--- src/rtl/apb_cmd_master_if.sv ---
// apb_cmd_master_if: APB3/APB4 bus between the command master and a register slave
interface apb_cmd_master_if #(
    parameter int APB_ADDR_WIDTH  = 32,
    parameter int APB_DATA_WIDTH  = 32,
    parameter int APB_PPROT_WIDTH = 3,
    parameter int APB_PSTRB_WIDTH = 4
);
    logic [APB_ADDR_WIDTH-1:0]  paddr;
    logic                       psel;
    logic                       penable;
    logic                       pwrite;
    logic [APB_DATA_WIDTH-1:0]  pwdata;
    logic [APB_PSTRB_WIDTH-1:0] pstrb;
    logic [APB_PPROT_WIDTH-1:0] pprot;
    logic [APB_DATA_WIDTH-1:0]  prdata;
    logic                       pready;
    logic                       pslverr;
    modport master (
        output paddr, psel, penable, pwrite, pwdata, pstrb, pprot,
        input  prdata, pready, pslverr
    );
    modport slave (
        input  paddr, psel, penable, pwrite, pwdata, pstrb, pprot,
        output prdata, pready, pslverr
    );
endinterface

--- src/rtl/apb_cmd_master.sv ---
// apb_cmd_master: turns one valid/ready command into one APB transfer and returns a response with PREADY timeout
module apb_cmd_master #(
    parameter int APB_ADDR_WIDTH  = 32,
    parameter int APB_DATA_WIDTH  = 32,
    parameter int APB_PPROT_WIDTH = 3,
    parameter int APB_PSTRB_WIDTH = 4,
    parameter int TIMEOUT_CYCLES  = 256
) (
    input  logic                       clk,
    input  logic                       reset,
    input  logic                       cmd_valid,
    output logic                       cmd_ready,
    input  logic                       cmd_write,
    input  logic [APB_ADDR_WIDTH-1:0]  cmd_addr,
    input  logic [APB_DATA_WIDTH-1:0]  cmd_wdata,
    input  logic [APB_PSTRB_WIDTH-1:0] cmd_strb,
    input  logic [APB_PPROT_WIDTH-1:0] cmd_prot,
    output logic                       rsp_valid,
    input  logic                       rsp_ready,
    output logic [APB_DATA_WIDTH-1:0]  rsp_rdata,
    output logic                       rsp_err,
    output logic                       rsp_timeout,
    output logic                       busy,
    apb_cmd_master_if.master           m_apb
);
    localparam int TW = TIMEOUT_CYCLES > 1 ? $clog2(TIMEOUT_CYCLES) : 1;
    localparam logic [TW-1:0] LAST = TW'(TIMEOUT_CYCLES - 1);
    typedef enum logic [1:0] {IDLE, SETUP, ACCESS, RESP} state_t;
    state_t state, state_d;
    logic [TW-1:0] cnt;
    logic accept, done, expire, psel_d, penable_d, rsp_valid_d;
    assign cmd_ready = state == IDLE;
    assign busy = state != IDLE;
    assign accept = cmd_valid & cmd_ready;
    assign done = state == ACCESS & m_apb.pready;
    // pready has priority over the timeout terminal count
    assign expire = state == ACCESS & ~m_apb.pready & (TIMEOUT_CYCLES != 0) & cnt == LAST;
    always_comb begin
        state_d = accept ? SETUP :
                  state == SETUP ? ACCESS :
                  (done | expire) ? RESP :
                  (state == RESP & rsp_ready) ? IDLE : state;
    end
    // outputs are registered, so they are derived from the state being entered
    always_comb begin
        psel_d = state_d == SETUP || state_d == ACCESS;
        penable_d = state_d == ACCESS;
        rsp_valid_d = state_d == RESP;
    end
    always_ff @(posedge clk or negedge reset) begin
        if (!reset) begin
            state <= IDLE;
            cnt <= '0;
            m_apb.psel <= 1'b0;
            m_apb.penable <= 1'b0;
            m_apb.paddr <= '0;
            m_apb.pwrite <= 1'b0;
            m_apb.pwdata <= '0;
            m_apb.pstrb <= '0;
            m_apb.pprot <= '0;
            rsp_valid <= 1'b0;
            rsp_rdata <= '0;
            rsp_err <= 1'b0;
            rsp_timeout <= 1'b0;
        end else begin
            state <= state_d;
            cnt <= state == ACCESS ? cnt + 1'b1 : '0;
            m_apb.psel <= psel_d;
            m_apb.penable <= penable_d;
            rsp_valid <= rsp_valid_d;
            if (accept) begin
                m_apb.paddr <= cmd_addr;
                m_apb.pwrite <= cmd_write;
                m_apb.pwdata <= cmd_wdata;
                m_apb.pstrb <= cmd_write ? cmd_strb : '0;
                m_apb.pprot <= cmd_prot;
            end
            if (done | expire) begin
                rsp_rdata <= (done & ~m_apb.pwrite) ? m_apb.prdata : '0;
                rsp_err <= done ? m_apb.pslverr : 1'b1;
                rsp_timeout <= ~done;
            end
        end
    end
endmodule

--- src/flat_wrapper.sv ---
// flat-port wrapper written by rule: the top's interface ports become plain ports
module apb_cmd_master_flat 
#(
    parameter int APB_ADDR_WIDTH  = 32,
    parameter int APB_DATA_WIDTH  = 32,
    parameter int APB_PPROT_WIDTH = 3,
    parameter int APB_PSTRB_WIDTH = 4,
    parameter int TIMEOUT_CYCLES  = 256
)
  (clk, reset, cmd_valid, cmd_ready, cmd_write, cmd_addr, cmd_wdata, cmd_strb, cmd_prot, rsp_valid, rsp_ready, rsp_rdata, rsp_err, rsp_timeout, busy, m_apb_paddr, m_apb_psel, m_apb_penable, m_apb_pwrite, m_apb_pwdata, m_apb_pstrb, m_apb_pprot, m_apb_prdata, m_apb_pready, m_apb_pslverr);
  apb_cmd_master_if #(.APB_ADDR_WIDTH(APB_ADDR_WIDTH), .APB_DATA_WIDTH(APB_DATA_WIDTH), .APB_PPROT_WIDTH(APB_PPROT_WIDTH), .APB_PSTRB_WIDTH(APB_PSTRB_WIDTH)) m_apb_i ();
  input  logic clk;
  input  logic reset;
  input  logic cmd_valid;
  output logic cmd_ready;
  input  logic cmd_write;
  input  logic [APB_ADDR_WIDTH-1:0] cmd_addr;
  input  logic [APB_DATA_WIDTH-1:0] cmd_wdata;
  input  logic [APB_PSTRB_WIDTH-1:0] cmd_strb;
  input  logic [APB_PPROT_WIDTH-1:0] cmd_prot;
  output logic rsp_valid;
  input  logic rsp_ready;
  output logic [APB_DATA_WIDTH-1:0] rsp_rdata;
  output logic rsp_err;
  output logic rsp_timeout;
  output logic busy;
  output wire logic [$bits(m_apb_i.paddr)-1:0] m_apb_paddr;
  output wire logic [$bits(m_apb_i.psel)-1:0] m_apb_psel;
  output wire logic [$bits(m_apb_i.penable)-1:0] m_apb_penable;
  output wire logic [$bits(m_apb_i.pwrite)-1:0] m_apb_pwrite;
  output wire logic [$bits(m_apb_i.pwdata)-1:0] m_apb_pwdata;
  output wire logic [$bits(m_apb_i.pstrb)-1:0] m_apb_pstrb;
  output wire logic [$bits(m_apb_i.pprot)-1:0] m_apb_pprot;
  input wire logic [$bits(m_apb_i.prdata)-1:0] m_apb_prdata;
  input wire logic [$bits(m_apb_i.pready)-1:0] m_apb_pready;
  input wire logic [$bits(m_apb_i.pslverr)-1:0] m_apb_pslverr;
  assign m_apb_paddr = m_apb_i.paddr;
  assign m_apb_psel = m_apb_i.psel;
  assign m_apb_penable = m_apb_i.penable;
  assign m_apb_pwrite = m_apb_i.pwrite;
  assign m_apb_pwdata = m_apb_i.pwdata;
  assign m_apb_pstrb = m_apb_i.pstrb;
  assign m_apb_pprot = m_apb_i.pprot;
  assign m_apb_i.prdata = m_apb_prdata;
  assign m_apb_i.pready = m_apb_pready;
  assign m_apb_i.pslverr = m_apb_pslverr;
  apb_cmd_master #(.APB_ADDR_WIDTH(APB_ADDR_WIDTH), .APB_DATA_WIDTH(APB_DATA_WIDTH), .APB_PPROT_WIDTH(APB_PPROT_WIDTH), .APB_PSTRB_WIDTH(APB_PSTRB_WIDTH), .TIMEOUT_CYCLES(TIMEOUT_CYCLES)) u_core (.clk(clk), .reset(reset), .cmd_valid(cmd_valid), .cmd_ready(cmd_ready), .cmd_write(cmd_write), .cmd_addr(cmd_addr), .cmd_wdata(cmd_wdata), .cmd_strb(cmd_strb), .cmd_prot(cmd_prot), .rsp_valid(rsp_valid), .rsp_ready(rsp_ready), .rsp_rdata(rsp_rdata), .rsp_err(rsp_err), .rsp_timeout(rsp_timeout), .busy(busy), .m_apb(m_apb_i));
endmodule
--- config.mk ---
export PLATFORM = asap7
export DESIGN_NAME = apb_cmd_master_flat
export DESIGN_NICKNAME = d
export VERILOG_FILES = /design/src/rtl/apb_cmd_master_if.sv /design/src/rtl/apb_cmd_master.sv /design/src/flat_wrapper.sv
export SDC_FILE = /design/constraint.sdc
export NUM_CORES = 1
export LEC_CHECK = 0
export ABC_CLOCK_PERIOD_IN_PS = 630
export BUFFER_PORTS_ARGS = -buffer_cell BUFx2_ASAP7_75t_R
export CELL_PAD_IN_SITES_DETAIL_PLACEMENT = 0
export CELL_PAD_IN_SITES_GLOBAL_PLACEMENT = 2
export CORE_MARGIN = 2.5
export CORE_UTILIZATION = 36
export CORNER = TC
export DETAILED_ROUTE_END_ITERATION = 8
export GPL_TIMING_DRIVEN = 0
export PLACE_DENSITY_LB_ADDON = 0.05
export SLEW_MARGIN = 20
export SYNTH_ARGS = -nofsm -noshare
export SYNTH_HDL_FRONTEND = slang
export SYNTH_SLANG_ARGS = --single-unit
--- constraint.sdc ---
# times in ps, capacitances in fF
create_clock -name clk -period 630 [get_ports clk]
set_clock_uncertainty 5 [all_clocks]
set_input_delay 31.5 -clock clk [delete_from_list [all_inputs] [get_ports clk]]
set_output_delay 31.5 -clock clk [all_outputs]
set_load 5 [all_outputs]
# Word level (Yosys, flattened, before mapping)
# Index checks and enable logic that the tools add are counted.
[totals]
reg_bits = 119
output_inout_bits = 111
[op_classes]
bitwise_logic = 10
add_sub_neg = 1
n_reduce_logical = 3
mux = 8
n_eq_ne = 7
[ops]
columns = ["operator", "n"]
rows = [
  ["32-bit two-way mux", 1],
  ["8-bit by 1-bit adder with 8-bit output (second input constant)", 1],
  ["2-bit equality test (second input constant)", 4],
  ["8-bit equality test (second input constant)", 1],
  ["2-bit two-way mux", 4],
  ["8-bit two-way mux", 1],
  ["1-bit bitwise AND", 6],
  ["2-bit by 1-bit equality test with 1-bit output (second input constant)", 2],
  ["4-bit two-way mux", 1],
  ["1-bit NOT", 3],
  ["2-bit logical NOT", 1],
  ["2-bit nonzero test", 1],
  ["1-bit logical OR", 1],
  ["1-bit two-way mux", 1],
  ["1-bit OR", 1],
]

# Logic depth before layout (Yosys ltp)
# Gate-level depths: netlist of run 1.
[logic_depth]
depth_word = 9
mapped_depth = 6

# Worst setup path before layout of run 1
# No wires, ideal clock.
[synth_timing]
kind = "register to register"
start = "register u_core.cnt[0]"
end = "register u_core.rsp_rdata[12]"
path_stages_with_launch = 7
setup_time_ps = 8.7
arrival_ps = 277.8
required_time_ps = 616.3
setup_slack_ps = 338.5
cell_sequence = "DFFASRHQNx1 OR5x1 BUFx3 OR5x1 BUFx3 BUFx4f AO32x1"
[synth_between]
elab_chain_len = 3
[synth_rtl]
columns = ["element", "line", "rtl"]
rows = [
  ["start: declaration", "apb_cmd_master.sv:30", "logic [TW-1:0] cnt;"],
  ["start signal: assignment", "apb_cmd_master.sv:67", "cnt <= state == ACCESS ? cnt + 1'b1 : '0;"],
  ["8-bit equality test", "apb_cmd_master.sv:37", "assign expire = state == ACCESS & ~m_apb.pready & (TIMEOUT_CYCLES != 0) & cnt == LAST;"],
  ["1-bit bitwise AND", "apb_cmd_master.sv:37", ""],
  ["1-bit OR", "apb_cmd_master.sv:78", "if (done | expire) begin"],
  ["end signal: assignment", "apb_cmd_master.sv:79", "rsp_rdata <= (done & ~m_apb.pwrite) ? m_apb.prdata : '0;"],
  ["end: declaration", "apb_cmd_master.sv:20", "output logic [APB_DATA_WIDTH-1:0] rsp_rdata,"],
]
# Every way passes these cells.
# A chain may end at the register's enable or synchronous reset.

# Worst setup path after layout of run 1
[layout_timing]
start = "register u_core.cnt[0]"
end = "register u_core.rsp_rdata[15]"
# Same word-level chain as after synthesis.

==> results of run 1 <==
-- state kept, by name, indices dropped and copies added, names as in the netlist --
signal,count
u_core.m_apb.pprot,3
u_core.m_apb.penable,1
u_core.rsp_rdata,32
u_core.m_apb.pwrite,1
u_core.m_apb.psel,1
u_core.rsp_timeout,1
u_core.rsp_valid,1
u_core.m_apb.paddr,32
u_core.cnt,8
u_core.rsp_err,1
u_core.state,2
u_core.m_apb.pstrb,4
u_core.m_apb.pwdata,32
-- worst min-delay path: stages --
cell,delay (ps)
BUFx2,13
BUFx2,16
BUFx4,27
BUFx24,29
-- repair_timing --
item / 4_1_cts / 5_1_grt
setup buffers: 0 / 0
hold buffers: 201 / 46
hold endpoints to repair: 142 / 31
gates resized for setup: 0 / 0
-- report_power, final --
part / internal (W) / switching, W
clock network: 0.000145 / 0.0000985
registers: 0.000341 / 0.0000304
logic: 0.000263 / 0.000385
total: 0.000749 / 0.000514
-- through the flow --
step / power (W) / hold WS [ps] / util / cell area [um^2] / instances
final: 0.00126 / 3.46 / 0.593 / 129 / 1249
after CTS: 0.00127 / -20.9 / 0.578 / 126 / 1203
after global placement: 0.000988 / 50.3 / 0.483 / 105 / 968
after global routing: 0.00131 / 0.0969 / 0.593 / 129 / 1249
after detailed placement: 0.000994 / 47.5 / 0.487 / 106 / 970
after floorplan: 0.000818 / 5.34 / - / 86.2 / 640
-- kinds of logic (layout without fill, tap and decap cells) --
| family | count (synthesis) | in the layout | synth area share |
|---|---|---|---|
| AND/OR/NAND/NOR | 99 | 99 | 0.110 |
| buffers and inverters | 153 | 654 | 0.0980 |
| XOR/XNOR | 3 | 3 | 0.00594 |
| other | 1 | 119 | 0.000540 |
| flip-flops | 119 | 119 | 0.557 |
| AO/OA/AOI/OAI | 147 | 147 | 0.229 |
-- placed cells by master, fill, tap and decap left out, drive strengths merged --
cell type and n:
BUF 531, INV 123, DFFASRHQN 119, TIEHI 119
AO21 70, AND2 69, OA31 34, AO32 33
AND3 14, OR2 5, OR3 3, OA21 3
OAI21 3, XOR2 3, OR5 2, AOI22 2
NAND3 2, NAND2 2, NOR2 1, OA211 1
OR4 1, AOI21 1
-- final timing paths --
| path | end |
|---|---|
| setup / recovery | u_core.rsp_rdata[15] |
| hold / removal | u_core.m_apb.penable |
| setup reg to reg | u_core.rsp_rdata[15] |
| hold reg to reg | u_core.rsp_timeout |
| max in group asynchronous | u_core.rsp_rdata[26] |
| min in group clk | u_core.rsp_rdata[7] |
-- cell type report --
cell class / count / area [um^2] / area share
clock inverters: 9 / 0.773 / 0.00597
well taps: 108 / 3.15 / 0.0243
inverters: 114 / 4.99 / 0.0385
clock buffers: 23 / 4.30 / 0.0332
repair buffers: 469 / 34.9 / 0.270
multi-input cells: 249 / 27.9 / 0.216
plain buffers: 39 / 2.96 / 0.0229
flip-flops and latches: 119 / 45.1 / 0.349
tie cells: 119 / 5.21 / 0.0402
-- routing by layer --
layer  vias up  global-route usage  wire, um
M3         474               0.141      1160
M1        2793                   -         -
M5           2              0.0351       172
M7           -                   0         0
M4         117              0.0543       354
M6           0                   0         0
M2        3877               0.141       865
==> run_results.csv, run 1 <==
group,metric,value,unit
outcome,status,"finished, final reports clean",
floorplan,die-height,20.0,um
floorplan,die_w,20.0,um
route,drc,0,
clock_tree,htreeDepth,4,
route,drtIter0Drc,152,
cells_and_area,nFillCells,1221,
critical_path,cp_max_fo,10,
critical_path,crit_type,"flop to flop",
yosys,postSynthCellCount,522,
global_route,grt_pass1_wl,3.83,mm
clock_tree,cts_tree,"built",
critical_path,r2r_slack,298,ps
cells_and_area,insertedDiodeCount,0,
cells_and_area,layout-area-overhead-vs-synth,59.6,%
floorplan,initial_utilization,0.372,
timing,fmax,3.01,GHz
timing,worstMarginPinSlew,158,ps
min_path,hp-class,"input port to asynchronous set/reset pin",
timing,min_period,332,ps
yosys,synth_area_leader_cell,"DFFASRHQNx1",
pwr,powerDensity,9770,nW/um^2
timing,rsz0062_at_grt,"no",
critical_path,max_stage_delay,79,ps
critical_path,path_buf_inv,4,
clock_tree,numCtsBuffers,17,
critical_path,cp_slowest_cell,"DFFASRHQNx1",
critical_path,end_kind,"flop",
floorplan,coreArea,218,um^2
yosys,yosysMostFrequentCell,"DFFASRHQNx1",
yosys,synthesis.area,81.1,um^2
route,viasPerCell,5.82,
place,port_buffers,220,
critical_path,crit_path_start,"u_core.cnt[0]",
critical_path,r2r_cells,7,
clock_tree,cts.sinks,119,
yosys,ys_seq_area_frac,0.557,
global_route,overflow,0,
place,gp_congestion,0.536,
critical_path,critPathLaunchType,"flop",
route,routed_wl,2.56,mm
timing,slew_headroom,0.506,
global_route,grt_max_degree,47,
clock_tree,cts-root-buf,"BUFx4",
critical_path,crit_cells,7,
route,vias,7263,
yosys,synth_top_area_frac,0.557,
yosys,yosysUniqueCellTypes,24,
cells_and_area,nNetsFinal,1238,
place,pre_cts_ws,322,ps
yosys,ys_async_sr_fraction,1.00,
critical_path,required,700,ps
timing,setup_slack,298,ps
floorplan,rows,54,
route,antenna_left,0,
pwr,ir_drop,0.00298,V
timing,setup_viol,0,
cells_and_area,drive_gt1_frac,0.574,
global_route,grt_use_total,0.0749,
critical_path,rr_startpoint,"u_core.cnt[0]",
yosys,avgSynthCellArea,0.155,um^2
yosys,netlist_top_cells_area,"DFFASRHQNx1 (56%), OA31x2 (9.2%), AO21x1 (7.6%), AND2x2 (7.4%), INVx1 (6.2%)",
timing,final_hold_viol_count,0,
timing,fin_crit_sh,0.527,
yosys,synthTopCellsByCount,"DFFASRHQNx1 (119), INVx1 (114), AO21x1 (70)",
critical_path,critPathTopFamily,"simple AND/OR/NAND/NOR gates",
global_route,grt_pass1_vias,7060,
yosys,ys.flop_type,"DFFASRHQNx1",
route,wl_per_cell,2.05,um
place,dpl.hpwl,1.87,mm
critical_path,arrival,402,ps
floorplan,ioPinCount,221,
pwr,leakage,95.1,nW
critical_path,worstPathCellList,"OR5x1, BUFx3, OR5x1, BUFx3, BUFx4f, AO32x1, BUFx2",
clock_tree,clock_latency,82,ps
timing,tns,0,ps
floorplan,dieArea,400,um^2
route,dr.pass1.iters,4,
yosys,ys_seq_elements,119,
yosys,yosys_warnings,1,
flow_run,maxCapViolCount,0,
clock_tree,clk_path_buf_depth,2,
clock_tree,clkTransAtPathRegs,14,ps
timing,maxSlewViolCount,0,
(Power assumes the default switching activity.)
==> inputs of run 2 (changes only) <==
- ABC_CLOCK_PERIOD_IN_PS: 630 -> 340
- CORE_UTILIZATION: 36 -> 33
- clock period: 630 -> 340 ps (I/O delays scaled with it)
==> run 2 against run 1 <==
Compared with the run above: first-iteration DRC count decreased by 5.9%; worst setup slack got worse by 290 ps; final cell count increased by 7.4%; worst hold slack improved by 0.95 ps; sequential power increased by 86%; utilization decreased by 2.6 points; total power increased by 93%; sequential cell count unchanged; clock power increased by 89%; combinational power increased by 99%; critical path depth unchanged; critical endpoint is now u_core.rsp_rdata[21].
==> run_results.csv, run 2 (same netlist as run 1, synthesis figures left out) <==
group,metric,value,unit
clock_tree,cts-root-buf,"BUFx4",
timing,final_hold_viol_count,0,
pwr,power_switching,0.000962,W
cells_and_area,mostFrequentLayoutCells,"BUFx2 (588), DFFASRHQNx1 (119), TIEHIx1 (119)",
critical_path,required,409,ps
clock_tree,htreeDepth,4,
cells_and_area,layout-area-overhead-vs-synth,68.1,%
timing,fmax,3.06,GHz
place,gp_congestion,0.528,
min_path,hp-class,"input port to flop",
critical_path,end_kind,"flop",
cells_and_area,drive_gt1_frac,0.604,
clock_tree,postCtsResizedCells,0,
route,viasPerCell,5.70,
critical_path,crit_path_start,"u_core.cnt[0]",
floorplan,ioPinCount,221,
critical_path,arrival,396,ps
route,dr.pass1.iters,4,
pwr,powerDensity,17900,nW/um^2
pwr,intPower,0.00147,W
floorplan,rows,57,
critical_path,cp_max_fo,10,
outcome,status,"finished, final reports clean",
place,port_buffers,220,
global_route,overflow,0,
route,antenna_left,0,
floorplan,die_w,20.7,um
route,wl_per_cell,1.96,um
timing,setup_viol,0,
global_route,grt_use_total,0.0705,
pwr,leakage,105,nW
pwr,seqPwrFrac,0.283,
timing,worstMarginPinSlew,146,ps
cells_and_area,finalInstanceArea,136,um^2
critical_path,crit_type,"flop to flop",
pwr,finalPower,0.00243,W
flow_run,maxCapViolCount,0,
place,dpl-instance-area,107,um^2
critical_path,rr_startpoint,"u_core.cnt[0]",
route,wl_m4,359,um
pwr,clock_power_share,0.189,
cells_and_area,multi_input_area,27.9,um^2
global_route,grt_max_degree,38,
timing,rsz0062_at_grt,"no",
cells_and_area,final_util,0.567,
clock_tree,numCtsBuffers,17,
global_route,grt_pass1_vias,6951,
clock_tree,cts.sinks,119,
clock_tree,clkTransAtPathRegs,14,ps
clock_tree,clock_latency,82,ps
pwr,ir_drop,0.00555,V
critical_path,critPathLaunchType,"flop",
floorplan,initial_utilization,0.337,
cells_and_area,insertedDiodeCount,0,
clock_tree,clk_path_buf_depth,2,
cells_and_area,top_regs,"u_core.m_apb.paddr (32), u_core.m_apb.pwdata (32), u_core.rsp_rdata (32)",
global_route,grt_pass1_wl,3.81,mm
cells_and_area,final_common_cell,"BUFx2",
route,m2Wirelength,914,um
pwr,switching_share,0.395,
cells_and_area,nNetsFinal,1328,
route,drc,0,
cells_and_area,nFillCells,1386,
timing,min_period,327,ps
timing,maxSlewViolCount,0,
min_path,min_from,"m_apb_pready",
timing,tns,0,ps
route,wl_m3,1.19,mm
timing,fin_crit_sh,0.962,
route,vias,7646,
route,drtIter0Drc,143,
place,dpl.hpwl,1.92,mm
route,routed_wl,2.62,mm
cells_and_area,ff_latch_area,45.1,um^2
floorplan,dieArea,427,um^2
floorplan,die-height,20.7,um
clock_tree,cts_tree,"built",
floorplan,coreArea,240,um^2
timing,slew_headroom,0.543,
pwr,pwr-share-comb,0.528,
-- run 2: path summary, 6_finish.rpt --
| path | endpoint | slack, ps | cells past startpoint |
|---|---|---|---|
| max in group asynchronous | u_core.m_apb.paddr[10] | 200 | 6 |
| worst min-delay path | u_core.state[0] | 4 | 4 |
| worst min register to register | u_core.rsp_timeout | 54 | 1 |
| min in group asynchronous | u_core.m_apb.pwdata[6] | 18 | 5 |
| worst max register to register | u_core.rsp_rdata[21] | 13 | 7 |
| worst max-delay path | u_core.rsp_rdata[21] | 13 | 7 |
-- run 2: routing by layer --
| metal | vias up | GRT usage |
|---|---|---|
| M2 | 4100 | 0.135 |
| M7 | - | 0 |
| M3 | 436 | 0.127 |
| M6 | 0 | 0 |
| M1 | 2970 | - |
| M4 | 138 | 0.0522 |
| M5 | 2 | 0.0368 |
-- run 2: repair_timing --
action	CTS	global route
setup endpoints to repair	0	1
hold buffers	204	130
hold endpoints to repair	228	51
setup buffers	0	2
-- run 2: area by class of cell --
type                       count  area share
clock inverter                 5     0.00300
inverter                     114      0.0366
tap                          114      0.0244
multi-input combinational    249       0.205
clock buffer                  24      0.0346
timing repair buffer         559       0.305
tie                          119      0.0382
sequential                   119       0.331
buffer                        39      0.0217
-- run 2: stage by stage --
stage,hold slack (ps),worst slack [ps],instances
after CTS,-37.1,10.3,1210
after detailed placement,27.6,32.3,977
after global placement,35.6,33.8,974
final,4.41,13.0,1342
after global routing,0.162,3.90,1342
after floorplan,-9.16,48.5,640
-- run 2: power groups by stage --
stage,Sequential (W),Combinational [W],Clock (W)
after global placement,0.000697,0.00114,0
after floorplan,0.000689,0.000826,0
after detailed placement,0.000697,0.00115,0
after global routing,0.000697,0.00135,0.000480
after CTS,0.000690,0.00126,0.000468
final,0.000689,0.00129,0.000460
-- run 2: worst max-delay path, cell delays in order (launching register included) --
cell and delay (ps):
DFFASRHQNx1 75, OR5x1 52, BUFx3 26, OR5x1 51
BUFx3 29, BUFx4f 26, AO32x1 31, BUFx2 19
==> inputs of run 3 (changes only) <==
- ABC_CLOCK_PERIOD_IN_PS: 340 -> 298
- CORE_UTILIZATION: 33 -> 30
- clock period: 340 -> 298 ps (I/O delays scaled with it)
==> run 3 against run 2 <==
Compared with the run above: worst hold slack got worse by 1.7 ps; first-iteration DRC count down 7.0%; wire length grew 3.6%; non-clock buffer count rose by 18; maximum frequency rose by 12%; critical path depth fell by 2; count of clock-buffer cells in the layout fell by 3; sequential share of layout area down 0.43 points; design area grew 1.3%.
==> run_results.csv, run 3 (same netlist as run 1, synthesis figures left out) <==
group,metric,value,unit
cells_and_area,mostFrequentLayoutCells,"BUFx2 (600), DFFASRHQNx1 (119), TIEHIx1 (119)",
timing,rsz0062_at_grt,"no",
outcome,status,"finished, final reports clean",
timing,fin_crit_sh,0.980,
cells_and_area,layout-area-overhead-vs-synth,70.3,%
floorplan,die-height,21.4,um
route,vias,7726,
route,routed_wl,2.72,mm
global_route,grt_max_degree,46,
pwr,seqPwrFrac,0.286,
critical_path,worstPathCellList,"OR5x1, BUFx3, OR5x1, BUFx2, AO32x1",
clock_tree,clock_latency,83,ps
place,pre_cts_ws,-10.9,ps
min_path,hp-class,"input port to flop",
flow_run,maxCapViolCount,0,
pwr,power_switching,0.00111,W
place,gp_congestion,0.510,
timing,final_hold_viol_count,0,
cells_and_area,final_common_cell,"BUFx2",
critical_path,crit_type,"flop to flop",
route,antenna_left,0,
floorplan,ioPinCount,221,
timing,setup_slack,5.83,ps
clock_tree,cts.sinks,119,
pwr,finalPower,0.00273,W
critical_path,path_buf_inv,2,
floorplan,dieArea,460,um^2
route,wl_per_cell,1.99,um
pwr,pwr-share-comb,0.521,
critical_path,arrival,361,ps
pwr,leakage,108,nW
global_route,grt_use_total,0.0675,
floorplan,coreArea,265,um^2
clock_tree,clkTransAtPathRegs,15,ps
place,port_buffers,220,
floorplan,initial_utilization,0.306,
critical_path,cp_max_fo,10,
clock_tree,clk_path_buf_depth,2,
cells_and_area,fin_cells,1369,
critical_path,cp_slowest_cell,"DFFASRHQNx1",
timing,worstMarginPinSlew,150,ps
route,drtIter0Drc,133,
critical_path,critPathLaunchType,"flop",
critical_path,required,367,ps
critical_path,cp_common_cell,"OR5x1",
timing,slew_headroom,0.532,
pwr,clock_power_share,0.193,
critical_path,max_stage_delay,63,ps
clock_tree,cts-root-buf,"BUFx4",
cells_and_area,top_regs,"u_core.m_apb.paddr (32), u_core.m_apb.pwdata (32), u_core.rsp_rdata (32)",
floorplan,die_w,21.4,um
timing,fmax,3.42,GHz
place,post-place-cells,982,
cells_and_area,insertedDiodeCount,0,
clock_tree,cts_tree,"built",
clock_tree,numCtsBuffers,17,
cells_and_area,multi_input_area,27.9,um^2
clock_tree,htreeDepth,4,
route,dr.pass1.iters,4,
global_route,grt_pass1_vias,7038,
cells_and_area,drive_gt1_frac,0.611,
timing,setup_viol,0,
place,dpl.hpwl,2.01,mm
floorplan,rows,60,
route,viasPerCell,5.64,
timing,maxSlewViolCount,0,
global_route,overflow,0,
pwr,ir_drop,0.00787,V
cells_and_area,nFillCells,1461,
cells_and_area,ff_latch_area,45.1,um^2
pwr,switching_share,0.408,
global_route,grt_pass1_wl,3.89,mm
route,drc,0,
critical_path,end_kind,"flop",
pwr,powerDensity,19800,nW/um^2
timing,min_period,292,ps
cells_and_area,nNetsFinal,1346,
pwr,intPower,0.00161,W
critical_path,critPathTopFamily,"simple AND/OR/NAND/NOR gates",
## run 3: routing by layer
layer,routed length (um),GRT usage,part of all wire
M5,187,0.0331,0.069
M7,0,0,0
M2,923,0.128,0.34
M4,371,0.0483,0.14
M6,0,0,0
M3,1240,0.125,0.45
## run 3: worst register-to-register path: stages, from the launching register on
cell,delay (ps)
DFFASRHQNx1,63
OR5x1,50
BUFx3,22
OR5x1,58
BUFx2,42
AO32x1,43
## run 3: final timing paths
check                      slack, ps  cells past startpoint          startpoint                       to
min in group asynchronous         11                      5               reset  u_core.m_apb.pwdata[14]
setup reg to reg                   6                      5       u_core.cnt[0]      u_core.rsp_rdata[2]
setup / recovery                   6                      5       u_core.cnt[0]      u_core.rsp_rdata[2]
hold reg to reg                   54                      1  u_core.rsp_timeout       u_core.rsp_timeout
hold / removal                     3                      4        m_apb_pready          u_core.state[0]
max in group asynchronous        224                      6               reset   u_core.m_apb.paddr[20]
## run 3: area by class of cell
cell class                      count  share of cell area
Clock buffer                       21              0.0299
Multi-Input combinational cell    249               0.203
Inverter                          114              0.0361
Sequential cell                   119               0.327
Timing Repair Buffer              577               0.311
Clock inverter                     11             0.00782
Tap cell                          120              0.0254
Tie cell                          119              0.0377
Buffer                             39              0.0225
## run 3: power by group through the flow
stage / Sequential, W / Clock [W] / Combinational [W]
5_1_grt: 0.000791 / 0.000550 / 0.00150
6_report: 0.000782 / 0.000527 / 0.00142
3_5_place_dp: 0.000795 / 0 / 0.00132
4_1_cts: 0.000782 / 0.000536 / 0.00140
3_3_place_gp: 0.000796 / 0 / 0.00130
2_1_floorplan: 0.000786 / 0 / 0.000942
## run 3: timing repair
item                                   in CTS  in global routing
gates cloned                                0                  1
setup endpoints to repair                  27                 21
gates resized for setup                     2                  3
hold buffers                              205                142
setup buffers                               3                  4
endpoints found under the hold margin     228                 66
pin swaps                                   0                  0
## run 3: metrics by stage
stage | area, um^2 | TNS, ps | util | hold slack [ps]
final | 138 | 0 | 0.521 | 2.72
after global routing | 138 | 0 | 0.521 | 0.213
after CTS | 127 | 0 | 0.480 | -39.3
after detailed placement | 107 | -205 | 0.402 | 21.8
after global placement | 106 | -174 | 0.399 | 33.6
after floorplan | 86.2 | 0 | - | -11.3
